--- src/rtl/duty_clk_gen_if.sv ---
// rtl/duty_clk_gen_if.sv - config/status bundle for duty_clk_gen.
// DUTY_CLK_PERIOD_CNT_EN adds the period_cnt status field.
interface duty_clk_gen_if #(
  parameter int CNT_W = 8
);
  logic             en;
  logic [CNT_W-1:0] period;
  logic [CNT_W-1:0] high_cnt;
  logic             clk_out;
  logic             period_start;
  logic             cfg_err;
`ifdef DUTY_CLK_PERIOD_CNT_EN
  logic [15:0]      period_cnt;

  modport master (
    output en, period, high_cnt,
    input  clk_out, period_start, cfg_err, period_cnt
  );
  modport slave (
    input  en, period, high_cnt,
    output clk_out, period_start, cfg_err, period_cnt
  );
`else
  modport master (
    output en, period, high_cnt,
    input  clk_out, period_start, cfg_err
  );
  modport slave (
    input  en, period, high_cnt,
    output clk_out, period_start, cfg_err
  );
`endif
endinterface

--- src/rtl/duty_clk_gen.sv ---
// rtl/duty_clk_gen.sv - programmable-duty clock-enable generator (IDLE/RUN counter FSM).
// DUTY_CLK_PERIOD_CNT_EN adds a wrapping 16-bit count of completed periods.
module duty_clk_gen #(
  parameter int CNT_W = 8
) (
  input  logic           i_clk,
  input  logic           i_rst,
  duty_clk_gen_if.slave  bus
);

  typedef enum logic {
    ST_IDLE = 1'b0,
    ST_RUN  = 1'b1
  } state_t;

  state_t           r_state;
  state_t           w_state_nxt;
  logic [CNT_W-1:0] r_cnt;
  logic [CNT_W-1:0] w_cnt_nxt;
  logic [CNT_W-1:0] r_n;
  logic [CNT_W-1:0] w_n_nxt;
  logic [CNT_W-1:0] r_h;
  logic [CNT_W-1:0] w_h_nxt;
  logic             r_clk_out;
  logic             w_clk_out_nxt;
  logic             r_period_start;
  logic             w_period_start_nxt;
  logic             r_cfg_err;
  logic             w_cfg_err_nxt;

  logic             w_cfg_ok;
  logic             w_last;
  logic [CNT_W-1:0] w_cnt_inc;

  assign w_cfg_ok  = (bus.period != '0) && (bus.high_cnt <= bus.period);
  // Shadow N is never 0 in RUN, so N_s-1 cannot underflow there.
  assign w_last    = (r_cnt == (r_n - CNT_W'(1)));
  assign w_cnt_inc = r_cnt + CNT_W'(1);

  always_ff @(posedge i_clk or posedge i_rst) begin
    if (i_rst) begin
      r_state        <= ST_IDLE;
      r_cnt          <= '0;
      r_n            <= '0;
      r_h            <= '0;
      r_clk_out      <= 1'b0;
      r_period_start <= 1'b0;
      r_cfg_err      <= 1'b0;
    end else begin
      r_state        <= w_state_nxt;
      r_cnt          <= w_cnt_nxt;
      r_n            <= w_n_nxt;
      r_h            <= w_h_nxt;
      r_clk_out      <= w_clk_out_nxt;
      r_period_start <= w_period_start_nxt;
      r_cfg_err      <= w_cfg_err_nxt;
    end
  end

  always_comb begin
    w_state_nxt        = r_state;
    w_cnt_nxt          = r_cnt;
    w_n_nxt            = r_n;
    w_h_nxt            = r_h;
    w_clk_out_nxt      = 1'b0;
    w_period_start_nxt = 1'b0;
    w_cfg_err_nxt      = 1'b0;
    case (r_state)
      ST_IDLE: begin
        w_cnt_nxt = '0;
        if (bus.en) begin
          if (w_cfg_ok) begin
            w_n_nxt            = bus.period;
            w_h_nxt            = bus.high_cnt;
            w_state_nxt        = ST_RUN;
            w_period_start_nxt = 1'b1;
            w_clk_out_nxt      = (bus.high_cnt != '0);
          end else begin
            w_cfg_err_nxt = 1'b1;
          end
        end
      end
      ST_RUN: begin
        if (!w_last) begin
          w_cnt_nxt     = w_cnt_inc;
          w_clk_out_nxt = (w_cnt_inc < r_h);
        end else begin
          w_cnt_nxt = '0;
          if (!bus.en) begin
            w_state_nxt = ST_IDLE;
          end else if (w_cfg_ok) begin
            w_n_nxt            = bus.period;
            w_h_nxt            = bus.high_cnt;
            w_period_start_nxt = 1'b1;
            w_clk_out_nxt      = (bus.high_cnt != '0);
          end else begin
            // Bad config at the boundary: repeat the old period and flag it.
            w_period_start_nxt = 1'b1;
            w_clk_out_nxt      = (r_h != '0);
            w_cfg_err_nxt      = 1'b1;
          end
        end
      end
      default: begin
        w_state_nxt = ST_IDLE;
        w_cnt_nxt   = '0;
      end
    endcase
  end

  assign bus.clk_out      = r_clk_out;
  assign bus.period_start = r_period_start;
  assign bus.cfg_err      = r_cfg_err;

`ifdef DUTY_CLK_PERIOD_CNT_EN
  logic [15:0] r_period_cnt;

  always_ff @(posedge i_clk or posedge i_rst) begin
    if (i_rst) begin
      r_period_cnt <= '0;
    end else if ((r_state == ST_RUN) && w_last) begin
      r_period_cnt <= r_period_cnt + 16'd1;
    end
  end

  assign bus.period_cnt = r_period_cnt;
`endif

endmodule
--- src/flat_wrapper.sv ---
// flat-port wrapper written by rule: the top's interface ports become plain ports
module duty_clk_gen_flat 
#(
  parameter int CNT_W = 8
)
  (i_clk, i_rst, bus_en, bus_period, bus_high_cnt, bus_clk_out, bus_period_start, bus_cfg_err);
  duty_clk_gen_if #(.CNT_W(CNT_W)) bus_i ();
  input  logic i_clk;
  input  logic i_rst;
  input wire logic [$bits(bus_i.en)-1:0] bus_en;
  input wire logic [$bits(bus_i.period)-1:0] bus_period;
  input wire logic [$bits(bus_i.high_cnt)-1:0] bus_high_cnt;
  output wire logic [$bits(bus_i.clk_out)-1:0] bus_clk_out;
  output wire logic [$bits(bus_i.period_start)-1:0] bus_period_start;
  output wire logic [$bits(bus_i.cfg_err)-1:0] bus_cfg_err;
  assign bus_i.en = bus_en;
  assign bus_i.period = bus_period;
  assign bus_i.high_cnt = bus_high_cnt;
  assign bus_clk_out = bus_i.clk_out;
  assign bus_period_start = bus_i.period_start;
  assign bus_cfg_err = bus_i.cfg_err;
  duty_clk_gen #(.CNT_W(CNT_W)) u_core (.i_clk(i_clk), .i_rst(i_rst), .bus(bus_i));
endmodule
--- config.mk ---
export PLATFORM = asap7
export DESIGN_NAME = duty_clk_gen_flat
export DESIGN_NICKNAME = d
export VERILOG_FILES = /design/src/rtl/duty_clk_gen_if.sv /design/src/rtl/duty_clk_gen.sv /design/src/flat_wrapper.sv
export SDC_FILE = /design/constraint.sdc
export NUM_CORES = 1
export LEC_CHECK = 0
export ABC_CLOCK_PERIOD_IN_PS = 840
export BUFFER_PORTS_ARGS = -buffer_cell BUFx2_ASAP7_75t_R
export CAP_MARGIN = 20
export CORE_MARGIN = 1.2
export CORE_UTILIZATION = 64
export CORNER = TC
export CTS_CLUSTER_DIAMETER = 10
export DETAILED_ROUTE_END_ITERATION = 12
export PLACE_DENSITY = 0.87
export RECOVER_POWER = 25
export SYNTH_ARGS = -nofsm -noshare
export SYNTH_HDL_FRONTEND = slang
export SYNTH_SLANG_ARGS = --single-unit
--- constraint.sdc ---
# times in ps, capacitances in fF
create_clock -name i_clk -period 840 [get_ports i_clk]
set_input_delay 42 -clock i_clk [delete_from_list [all_inputs] [get_ports i_clk]]
set_output_delay 42 -clock i_clk [all_outputs]
set_load 1 [all_outputs]
# == Word-level counts from Yosys, hierarchy flattened ==
# Cells that the tools add are included.
# word_totals
inputBits,19
rom_bits,0
out_inout_bits,3
memories,0
ff_bits,28
ramBits,0
word_cells,45
latch_bits,0
# op_classes
mux,27
n_addsub,2
bitwise_logic,1
div_mod_pow,0
eq_ne,2
n_lt_le_gt_ge,2
multipliers,0
shifts,0
n_reduce_logical,4
# op_table
op,count
2-to-1 mux 8 bit,7
one-hot mux 8 bit (2 select lines),3
nonzero test 8 bit,3
2-to-1 mux 1 bit,13
adder 8 x 1 -> 8 bit (second input constant),1
equality test 8 bit,1
less-or-equal comparator 8 bit,1
less-than comparator 8 bit,1
one-hot mux 1 bit (2 select lines),4
subtractor 8 x 1 -> 8 bit (second input constant),1
!= test 2 bit (second input constant),1
logical AND 1 bit,1
inverter 1 bit,1

# == Longest topological paths before layout ==
# Gate-level depths: netlist of the first run.
# depth
depth_word,6
depth_mapped,9

# == Worst setup path before layout of the first run ==
# OpenSTA, ideal clock, no wires.
# synth_timing
path_kind,reg-to-reg
startpoint,reg u_core.r_n[1]
endpoint,reg u_core.r_h[7]
path_slack_ps,503.3
t_arrival_ps,318.0
required_time_ps,821.2
stages_incl_launch_ff,9
synth_period_minus_slack_ps,336.7
n_path_buf,1
path_cell_list,DFFASRHQNx1 > AND5x2 > AND2x4 > OR4x1 > OA211x2 > OA31x2 > NOR2x2 > BUFx12f > OA21x2
# synth_via
elab_chain_cells,3
# synth_lines
item,line,source
from (decl),duty_clk_gen.sv:20,logic [CNT_W-1:0] r_n;
from (signal assigned),duty_clk_gen.sv:52,r_n <= w_n_nxt;
subtractor 8 x 1 -> 8 bit,duty_clk_gen.sv:37,assign w_last = (r_cnt == (r_n - CNT_W'(1)));
equality test 8 bit,duty_clk_gen.sv:37,
!= test 2 bit (no source line),-,
to (signal assigned),duty_clk_gen.sv:53,r_h <= w_h_nxt;
to (decl),duty_clk_gen.sv:22,logic [CNT_W-1:0] r_h;
# No other way between the ends.
# A chain may end at the register's enable or synchronous reset.

# == Worst setup path after layout of the first run ==
# layout_timing
startpoint,reg u_core.r_n[0]
endpoint,reg u_core.r_h[0]
# Same word-level chain as after synthesis.

==> metrics.md, run 1 <==
| Metric | Value |
|---|---|
| Setup TNS | 0 ps |
| Max stage delay on crit path | roughly 94 ps |
| Skew-Pair Late Insertion Delay | 54 ps |
| First DRT Iteration DRCs | 75 |
| Die Ht | 9.215 um |
| CTS Hold Bufs | 0 |
| CP max stage cell | DFFASRHQNx1 |
| Hold Crit Class | in2reg |
| Design Area, Final | 33.17 um2 |
| CTS Buf Count | 3 |
| Die area | 84.92 um2 |
| Netlist cell types | 37 |
| Die X | 9.215 um |
| Switching share of total power | 0.3793 |
| TritonCTS clock tree | built |
| Row Count | 24 |
| Endpoints failing setup | 0 |
| Mapped Avg Cell Area | around 0.14 um2 |
| H-tree levels | 1 |
| Post-cts sizing count | 0 |
| Sw power | 64.45 uW |
| Status | finished, final reports clean |
| Commonest cells in the netlist | 28 x DFFASRHQNx1, 26 x INVx1, 17 x OA21x2 |
| Synth-to-Final Area Change | 11.57% |
| Worst Clk Skew | 6.409 ps |
| Remaining global-route overflow | 0 |
| Internal Power | 105.4 uW |
| Dpl cells | 298 |
| Final period utilization | 0.4818 |
| Hold Path Depth | 2 |
| CP endpoint kind | flip-flop |
| Ports | 22 |
| Hold Path Origin | bus_en |
| Max-slew headroom | 0.2513 |
| Worst Tran Pin Value | 239.6 ps |
| Yosys Warn Count | 1 |
| Worst R2R Start | u_core.r_n[0] |
| Sequential element share of the synthesized area | 0.3570 |
| Post-CTS Setup Bufs | 0 |
| Max clock buf depth | 2 |
| RSZ-0062 raised after global routing | false |
| Core Footprint | 43.74 um2 |
| Fmax | 2471 MHz |
| Logic pwr share | 0.510 |
| Clock sink count | 28 |
| Clock root cell | BUFx2 |
| Worst vdd ir | roughly 1.0 mV |
| Critical Path RT | roughly 880 ps |
| Synth Instances | 210 |
| Vias per inst | 6.695 |
| CP Class | reg2reg |
| R2R depth | 7 |
| Max Slew Vio Count | 0 |
| Tmin final | 404.7 ps |
| Power Total | 169.9 uW |
| # DRC | 0 |
| Post-DP HPWL | just over 400 um |
| Area leader, netlist | DFFASRHQNx1 |
| Reg2Reg Setup Slack | 435 ps |
| Crit-path cells | AND5x2 -> AND2x4 -> OR4x1 -> OA211x2 -> OA31x2 -> NOR2x2 -> OA21x2 |
| R2r endpoint | u_core.r_h[0] |
| Dpl cell area | between 30 and 40 um2 |
| Global-route wire length before repair | 872 um |
| Vias | between 2000 and 2500 |
| Post-DRT Antenna Nets | 0 |
| Asr flop ratio synth | 1.000 |
| Placer Congestion | approximately 0.51 |
| N_diodes | 0 |
| Detailed-routing iteration count for the pre-antenna-repair pass | 3 |
| Cell Area, Synth | 29.73 um2 |
| Final Non-Filler Cells | 302 |
| I/O Buffers | 21 |
| Yosys reg bits | 28 |
| Nets | 274 |
| Share of the synthesized area in the top cell type | 0.3570 |
| Sequential power share | 0.394 |
| Reg clk slew, reported paths | 49 ps |
| Synth area leaders | DFFASRHQNx1 36%, XNOR2x2 5.9%, OA21x2 5.8% |
| Vias in the first global route | a little under 2000 |
| Pwr/cell area | 5123 mW/mm2 |
| Leak | 21.34 nW |
| Gr usage total | 0.07854 |
| Wirelength per Cell | 1.738 um |
| Max_cap viols | 0 |
| Pin count of the biggest net entering global routing | 29 |
| Starting Density | 0.6797 |
| Most numerous cell in the Yosys netlist | DFFASRHQNx1 |
| Detailed Route WL | ~530 um |
| Top FF cell, synth | DFFASRHQNx1 |
| Fin. Hold Viols | 0 |
| Layout cell share with drive strength beyond 1 | 0.3583 |
| Clock Power Share | 0.095 |
| Hold EP | u_core.r_state |
| Arr. time, crit path | 443 ps |
| Crit Path Max Fanout | 27 |
| Crit path launch type | flip-flop |
## cell type report
cell class / count / area [um2]
Inverter: 26 / 1.137
Clock inverter: 1 / 0.07290
Multi-Input combinational cell: 147 / 16.97
Timing Repair Buffer: 21 / 1.531
Sequential cell: 28 / 10.61
Clock buffer: 3 / 0.2187
Fill cell: 233 / 10.57
Tie cell: 28 / 1.225
Tap cell: 48 / 1.400
## cells by family (layout without fill, tap and decap cells)
kind of cell           Yosys count  after routing  share of synthesized area
buffers and inverters           34             51                    0.07062
flip-flops                      28             28                     0.3570
AO/OA/AOI/OAI                   54             54                     0.2182
other                            1             28                   0.001471
XOR/XNOR                        22             22                     0.1192
AND/OR/NAND/NOR                 71             71                     0.2334
## layout by cell type, fill, tap and decap left out, types with 9 or more instances in the layout
master       synthesis  layout
AND3x1               9       9
XNOR2x2             11      11
XOR2x2              10      10
OA21x2              17      17
BUFx2                2      24
NAND2x1             13      13
DFFASRHQNx1         28      28
AOI21x1             11      11
OR3x1               14      14
INVx1               26      26
AND2x2              12      12
TIEHIx1              1      28
## power groups by stage
stage,registers (mW),clock network (mW),logic [mW]
5_1_grt,0.0678,0.0178,0.0902
4_1_cts,0.0667,0.0165,0.0864
3_3_place_gp,0.0680,0,0.0849
6_report,0.0670,0.0162,0.0867
3_5_place_dp,0.0682,0,0.0861
2_1_floorplan,0.0620,0,0.0836
## how the worst max path moves through the flow
stage,start,endpoint,slack [ps],cells past startpoint
finish,u_core.r_n[0],u_core.r_h[0],435,7
global route,u_core.r_n[1],u_core.r_h[6],424,7
CTS,u_core.r_n[1],u_core.r_h[6],439,7
detailed placement,u_core.r_n[0],u_core.r_h[0],445,7
global placement,u_core.r_n[0],u_core.r_h[2],450,7
floorplan,u_core.r_n[1],u_core.r_h[7],503,8
## per-layer routing
metal / vias to the layer above / wire (um) / GRT usage / share of wire
M7: - / 0 / 0 / 0
M6: 0 / 0 / 0 / 0
M4: 12 / 46 / 0.02267 / 0.088
M3: 97 / 270 / 0.1603 / 0.51
M1: 785 / - / - / -
M2: 1128 / 196 / 0.1730 / 0.37
M5: 0 / 12 / 0.02455 / 0.023
## flip-flops by register name, summed over array words and instances (netlist names)
signal and cells:
u_core.r_cnt 8, u_core.r_h 8, u_core.r_n 8, u_core.bus.cfg_err 1
u_core.bus.clk_out 1, u_core.bus.period_start 1, u_core.r_state 1
## worst max-delay path, delay by kind of cell (launching register included)
family | cells | cell delay [ps]
AND/OR/NAND/NOR | 4 | 156
AO/OA/AOI/OAI | 3 | 135
flip-flops | 1 | 94
## per-stage QoR
| stage | setup WS (ps) | utilization | hold WS (ps) |
|---|---|---|---|
| finish | 435.3 | 0.7583 | 3.920 |
| global route | 423.6 | 0.7583 | 0.7126 |
| CTS | 439.2 | 0.7583 | 3.819 |
| detailed placement | 445.0 | 0.7517 | 72.57 |
| global placement | 450.0 | 0.7517 | 72.52 |
| floorplan | 503.3 | - | 49.91 |
Power figures use the tool's default switching activity.
==> inputs of run 2 (changes only) <==
Settings changed: ABC_AREA set to 1, ABC_CLOCK_PERIOD_IN_PS 840 to 380, CORE_UTILIZATION 64 to 60, PLACE_DENSITY 0.87 to 0.82.
Clock period 840 ps to 380 ps, I/O delays scaled along.
==> metrics.md, run 2 <==
| Metric | Value |
|---|---|
| Xor and xnor area share after synthesis | 0.06791 |
| Power Total | roughly 580 uW |
| Max Slew Vio Count | 0 |
| TritonCTS clock tree | built |
| RSZ-0062 raised after global routing | false |
| Max_cap viols | 0 |
| Dpl cell area | 37.67 um2 |
| Max clock buf depth | 2 |
| Global-route wire length before repair | 996 um |
| Status | finished, final reports clean |
| Clock sink count | 28 |
| Skew-Pair Late Insertion Delay | about 53 ps |
| Post-DRT Antenna Nets | 0 |
| Remaining global-route overflow | 0 |
| I/O Buffers | 21 |
| Crit-path cells | NAND3x2 -> NOR3x2 -> XOR2x2 -> XOR2x2 -> NOR2x1 -> AOI21x1 -> INVx3 -> NAND2x2 -> OAI21x1 |
| Sw power | ~280 uW |
| Largest family of logic cells by synthesized area | simple AND/OR/NAND/NOR gates |
| Max-slew headroom | 0.2474 |
| Setup TNS | 0 ps |
| Post-DP HPWL | 460 um |
| Worst vdd ir | ~3.4 mV |
| First DRT Iteration DRCs | 15 |
| Share of the synthesized area in the top cell type | 0.3169 |
| Sequential power share | 0.290 |
| Clock root cell | BUFx2 |
| Final period utilization | 0.9593 |
| Mapped Avg Cell Area | 0.1236 um2 |
| Complex-gate fraction of the synthesized area | 0.2368 |
| Most frequent cells in the layout | 59 x INVx1, 48 x OAI21x1, 46 x BUFx2, 33 x NOR2x1, 29 x NAND2x1 |
| DR WL M3 | between 300 and 400 um |
| Max stage delay on crit path | around 84 ps |
| Post-synthesis adder-cell area fraction | 0.003918 |
| Most common library cell in the layout ignoring fill and taps | INVx1 |
| Yosys reg bits | 28 |
| CTS Buf Count | 3 |
| Nets | 366 |
| Simple-gate share of the synthesized area | 0.2786 |
| Vias per inst | roughly 6.0 |
| Biggest regs | u_core.r_cnt: 8 flops, u_core.r_h: 8 flops, u_core.r_n: 8 flops |
| Area leader, netlist | DFFASRHQNx1 |
| Leak | 25.60 nW |
| Internal Power | 304.6 uW |
| WL M4 | 46 um |
| Logic pwr share | 0.635 |
| Vias in the first global route | 2255 |
| Synth-to-Final Area Change | 19.07% |
| Tmin final | 364.5 ps |
| Yosys Warn Count | 1 |
| WL M2 | 208 um |
| Netlist cell types | 27 |
| Clock Power Share | 0.074 |
| Ports | 22 |
| CP Class | reg2reg |
| # DRC | 0 |
| Design Area, Final | 39.88 um2 |
| N_diodes | 0 |
| Critical Path RT | 414 ps |
| Die area | approximately 97 um2 |
| Fmax | 2743 MHz |
| Synth area leaders | DFFASRHQNx1 32%, OAI21x1 17%, NOR2x1 8.6% |
| Die Ht | ~9.9 um |
| Asr flop ratio synth | 1.000 |
| Pwr/cell area | about 15000 mW/mm2 |
| Pin count of the biggest net entering global routing | 29 |
| Reg clk slew, reported paths | 47 ps |
| Layout cell share with drive strength beyond 1 | 0.2428 |
| Top FF cell, synth | DFFASRHQNx1 |
| Core Footprint | 53.93 um2 |
| Crit Path Max Fanout | 17 |
| Cell mode on critical path | XOR2x2 |
| Gr usage total | 0.07745 |
| Fin. Hold Viols | 0 |
| Die X | 9.871 um |
| Cell Area, Synth | 33.49 um2 |
| Starting Density | 0.6210 |
| CP max stage cell | DFFASRHQNx1 |
| Wirelength per Cell | between 1 and 1.5 um |
| CP endpoint kind | flip-flop |
| Detailed Route WL | roughly 600 um |
| Hold Crit Class | in2reg |
| H-tree levels | 1 |
| Most numerous cell in the Yosys netlist | INVx1 |
| Row Count | 27 |
| Worst Tran Pin Value | between 200 and 250 ps |
| Sequential element share of the synthesized area | 0.3169 |
| Arr. time, crit path | 399 ps |
| Worst Clk Skew | approximately 5.4 ps |
| Switching share of total power | 0.4764 |
| Vias | 2400 |
| Endpoints failing setup | 0 |
| Crit path launch type | flip-flop |
| Detailed-routing iteration count for the pre-antenna-repair pass | 2 |
| Placer Congestion | 0.5372 |
| Commonest cells in the netlist | 59 x INVx1, 48 x OAI21x1, 33 x NOR2x1 |
| Synth Instances | ~270 |
## run 2: cell count changes after synthesis, sizes merged, moves of 10 or more
cell and delta:
OAI21 +45, INV +35, NOR2 +29, NAND2 +17, OA21 -15, OR3 -14
XNOR2 -10
## run 2: critical path: cells and delay by family (launching register included)
kind	cells	cell delay, ps
DFF	1	84
xor gates and xnor gates	2	66
buffers and inverters	1	23
AOI/OAI and AO/OA	2	43
and+or+nand+nor	4	127
## run 2: layout make-up
| cell class | count | area [um2] |
|---|---|---|
| timing repair buffer | 49 | 3.689 |
| sequential | 28 | 10.61 |
| clock buffer | 4 | 0.3937 |
| fill | 279 | 14.06 |
| multi-input combinational | 176 | 19.67 |
| tie | 28 | 1.225 |
| inverter | 61 | 2.712 |
| tap | 54 | 1.575 |
## run 2: cell families (layout without fill, tap and decap cells)
kind of cell	count (synthesis)	in the layout
adders and majority gates	1	1
other	1	28
DFF	28	28
xor gates and xnor gates	14	14
buffers and inverters	66	114
AOI/OAI and AO/OA	68	68
and+or+nand+nor	93	93
## run 2: per-layer routing
| layer | global-route usage | share of wire | vias up |
|---|---|---|---|
| M1 | - | - | 956 |
| M2 | 0.1631 | 0.36 | 1319 |
| M3 | 0.1723 | 0.54 | 113 |
| M4 | 0.01850 | 0.079 | 12 |
| M5 | 0.01880 | 0.022 | 0 |
| M6 | 0 | 0 | 0 |
| M7 | 0 | 0 | - |
## run 2: stage by stage
step / util / setup slack (ps) / cells / hold slack, ps
2_1_floorplan: - / 17.32 / 298 / 25.40
3_3_place_gp: 0.6986 / 20.97 / 372 / 49.59
3_5_place_dp: 0.6986 / 16.34 / 372 / 50.24
4_1_cts: 0.7288 / 11.17 / 393 / 0.2827
5_1_grt: 0.7394 / 1.633 / 400 / 0.4475
6_report: 0.7394 / 15.46 / 400 / 1.078
## run 2: timing repair
item,CTS,global route
setup endpoints to repair,0,13
hold buffers,17,5
setup buffers,0,2
resized for setup,0,1
hold endpoints to repair,19,5
## run 2: worst paths after layout
check / start / to / slack [ps] / depth (start not counted)
max: u_core.r_n[2] / u_core.r_n[6] / 15 / 9
min: bus_en / u_core.r_state / 1 / 4
max reg2reg: u_core.r_n[2] / u_core.r_n[6] / 15 / 9
min reg2reg: u_core.r_state / u_core.bus.period_start / 71 / 1
max in group asynchronous: i_rst / u_core.r_state / 319 / 2
min in group asynchronous: i_rst / u_core.r_cnt[6] / 18 / 2
## run 2: power groups by stage
stage / sequential [mW] / combinational (mW) / clock [mW]
floorplan: 0.165 / 0.330 / 0
global placement: 0.172 / 0.356 / 0
detailed placement: 0.173 / 0.361 / 0
CTS: 0.170 / 0.365 / 0.0433
global route: 0.172 / 0.390 / 0.0465
finish: 0.169 / 0.370 / 0.0433
==> inputs of run 3 (changes only) <==
Settings changed: CELL_PAD_IN_SITES_DETAIL_PLACEMENT set to 0, CELL_PAD_IN_SITES_GLOBAL_PLACEMENT set to 1, CORE_UTILIZATION 60 to 48, PLACE_DENSITY 0.82 to not set, PLACE_DENSITY_LB_ADDON set to 0.1.
==> metrics.md, run 3 (synthesized netlist as in run 2, its figures left out) <==
| Metric | Value |
|---|---|
| Crit path launch type | flip-flop |
| Row Count | 30 |
| Sequential power share | 0.297 |
| Die area | 115.6 um2 |
| Max Slew Vio Count | 0 |
| Reg clk slew, reported paths | just over 50 ps |
| Detailed Route WL | 582 um |
| Nets | 368 |
| Wirelength per Cell | 1.426 um |
| Worst Clk Skew | 6.830 ps |
| Layout cell share with drive strength beyond 1 | 0.2471 |
| Critical Path RT | 430 ps |
| Sw power | 275.4 uW |
| Reg2Reg Setup Slack | 15 ps |
| Internal Power | 293.0 uW |
| Clock Power Share | 0.065 |
| Skew-Pair Late Insertion Delay | 55 ps |
| Leak | roughly 25 nW |
| Endpoints failing setup | 0 |
| Worst vdd ir | 2.625 mV |
| First DRT Iteration DRCs | 46 |
| Placer Congestion | ~0.55 |
| Post-CTS Setup Bufs | 0 |
| Status | finished, final reports clean |
| Max clock buf depth | 2 |
| CTS Buf Count | 3 |
| RSZ-0062 raised after global routing | true |
| Hold Crit Class | in2reg |
| Logic pwr share | 0.637 |
| Most common library cell in the layout ignoring fill and taps | INVx1 |
| Crit Path Max Fanout | 17 |
| Biggest regs | u_core.r_cnt: 8 flops, u_core.r_h: 8 flops, u_core.r_n: 8 flops |
| Die Ht | about 11 um |
| Post-DP HPWL | 466.1 um |
| Vias | 2337 |
| Final period utilization | 0.9595 |
| Starting Density | 0.5004 |
| Vias in the first global route | 2293 |
| Ports | 22 |
| Switching share of total power | 0.4845 |
| Fmax | between 2000 and 3000 MHz |
| Worst Tran Pin Value | 244.9 ps |
| Worst R2R Start | u_core.r_n[2] |
| N_diodes | 0 |
| Pre-CTS setup slack | 15.38 ps |
| Max_cap viols | 0 |
| Power Total | between 500 and 600 uW |
| # DRC | 0 |
| Pwr/cell area | 14190 mW/mm2 |
| CP Class | reg2reg |
| Hold EP | u_core.r_h[6] |
| R2r endpoint | u_core.bus.period_start |
| Global-route wire length before repair | 1.022 mm |
| Post-DRT Antenna Nets | 0 |
| Pin count of the biggest net entering global routing | 29 |
| Tmin final | roughly 360 ps |
| Setup ws final | 15.38 ps |
| Hold Path Depth | 4 |
| I/O Buffers | 21 |
| R2R depth | 9 |
| Remaining global-route overflow | 0 |
| Max-slew headroom | 0.2347 |
| Hold Path Origin | bus_high_cnt[6] |
| Most frequent cells in the layout | 59 x INVx1, 51 x BUFx2, 48 x OAI21x1, 33 x NOR2x1, 29 x NAND2x1 |
| Hold_ws | about 1.9 ps |
| Vias per inst | 5.728 |
| Util after Layout | 0.5985 |
| Detailed-routing iteration count for the pre-antenna-repair pass | 2 |
| Clock root cell | BUFx2 |
| Arr. time, crit path | 415 ps |
| Synth-to-Final Area Change | 19.59% |
| H-tree levels | 1 |
| Clock sink count | 28 |
| Fin. Hold Viols | 0 |
| Gr usage total | 0.06855 |
| TritonCTS clock tree | built |
| Core Footprint | 66.92 um2 |
| Die X | between 10 and 15 um |
| CP endpoint kind | flip-flop |
run 3: what timing repair did:
action                                  in CTS  in global routing
gates resized for setup                      0                  1
endpoints found under the setup margin       0                 19
hold buffers                                27                  0
endpoints found under the hold margin       19                  0
run 3: worst max-delay path by stage:
| stage | from | endpoint | slack [ps] |
|---|---|---|---|
| floorplan | u_core.r_n[1] | u_core.r_h[3] | 17 |
| global placement | u_core.r_n[2] | u_core.r_n[4] | 19 |
| detailed placement | u_core.r_n[2] | u_core.r_n[3] | 15 |
| CTS | u_core.r_n[2] | u_core.r_h[6] | 9 |
| global route | u_core.r_n[2] | u_core.bus.period_start | -1 |
| finish | u_core.r_n[2] | u_core.bus.period_start | 15 |
run 3: critical path: stages (launching register included):
cell,delay (ps)
DFFASRHQNx1,87
NAND3x2,42
NOR3x2,24
XOR2x2,33
XOR2x2,33
NOR2x1,18
AOI21x1,24
INVx3,22
NAND2x2,52
OAI21x1,21
run 3: power groups by stage:
stage	logic (mW)	clock network, mW	registers, mW
2_1_floorplan	0.330	0	0.165
5_1_grt	0.385	0.0402	0.173
3_5_place_dp	0.360	0	0.173
4_1_cts	0.365	0.0379	0.170
3_3_place_gp	0.357	0	0.172
6_report	0.362	0.0372	0.169
run 3: stage by stage:
| step | setup TNS (ps) | std cells | instance area [um2] |
|---|---|---|---|
| global placement | 0 | 377 | 37.76 |
| CTS | 0 | 408 | 40.02 |
| global route | -2.849 | 408 | 40.05 |
| detailed placement | 0 | 377 | 37.76 |
| finish | 0 | 408 | 40.05 |
| floorplan | 0 | 298 | 34.67 |
run 3: cell type report:
type	count	area [um2]
Fill cell	398	26.87
Multi-Input combinational cell	176	19.67
Sequential cell	28	10.61
Timing Repair Buffer	51	3.791
Inverter	61	2.712
Tap cell	60	1.750
Tie cell	28	1.225
Clock buffer	3	0.2187
Clock inverter	1	0.07290
run 3: metal layers:
metal  up-vias  global-route usage  wire length [um]
M1         962                   -                 -
M2        1302              0.1524               236
M3          62              0.1458               300
M4          11             0.01283                29
M5           0             0.02034                16
M6           0                   0                 0
M7           -                   0                 0
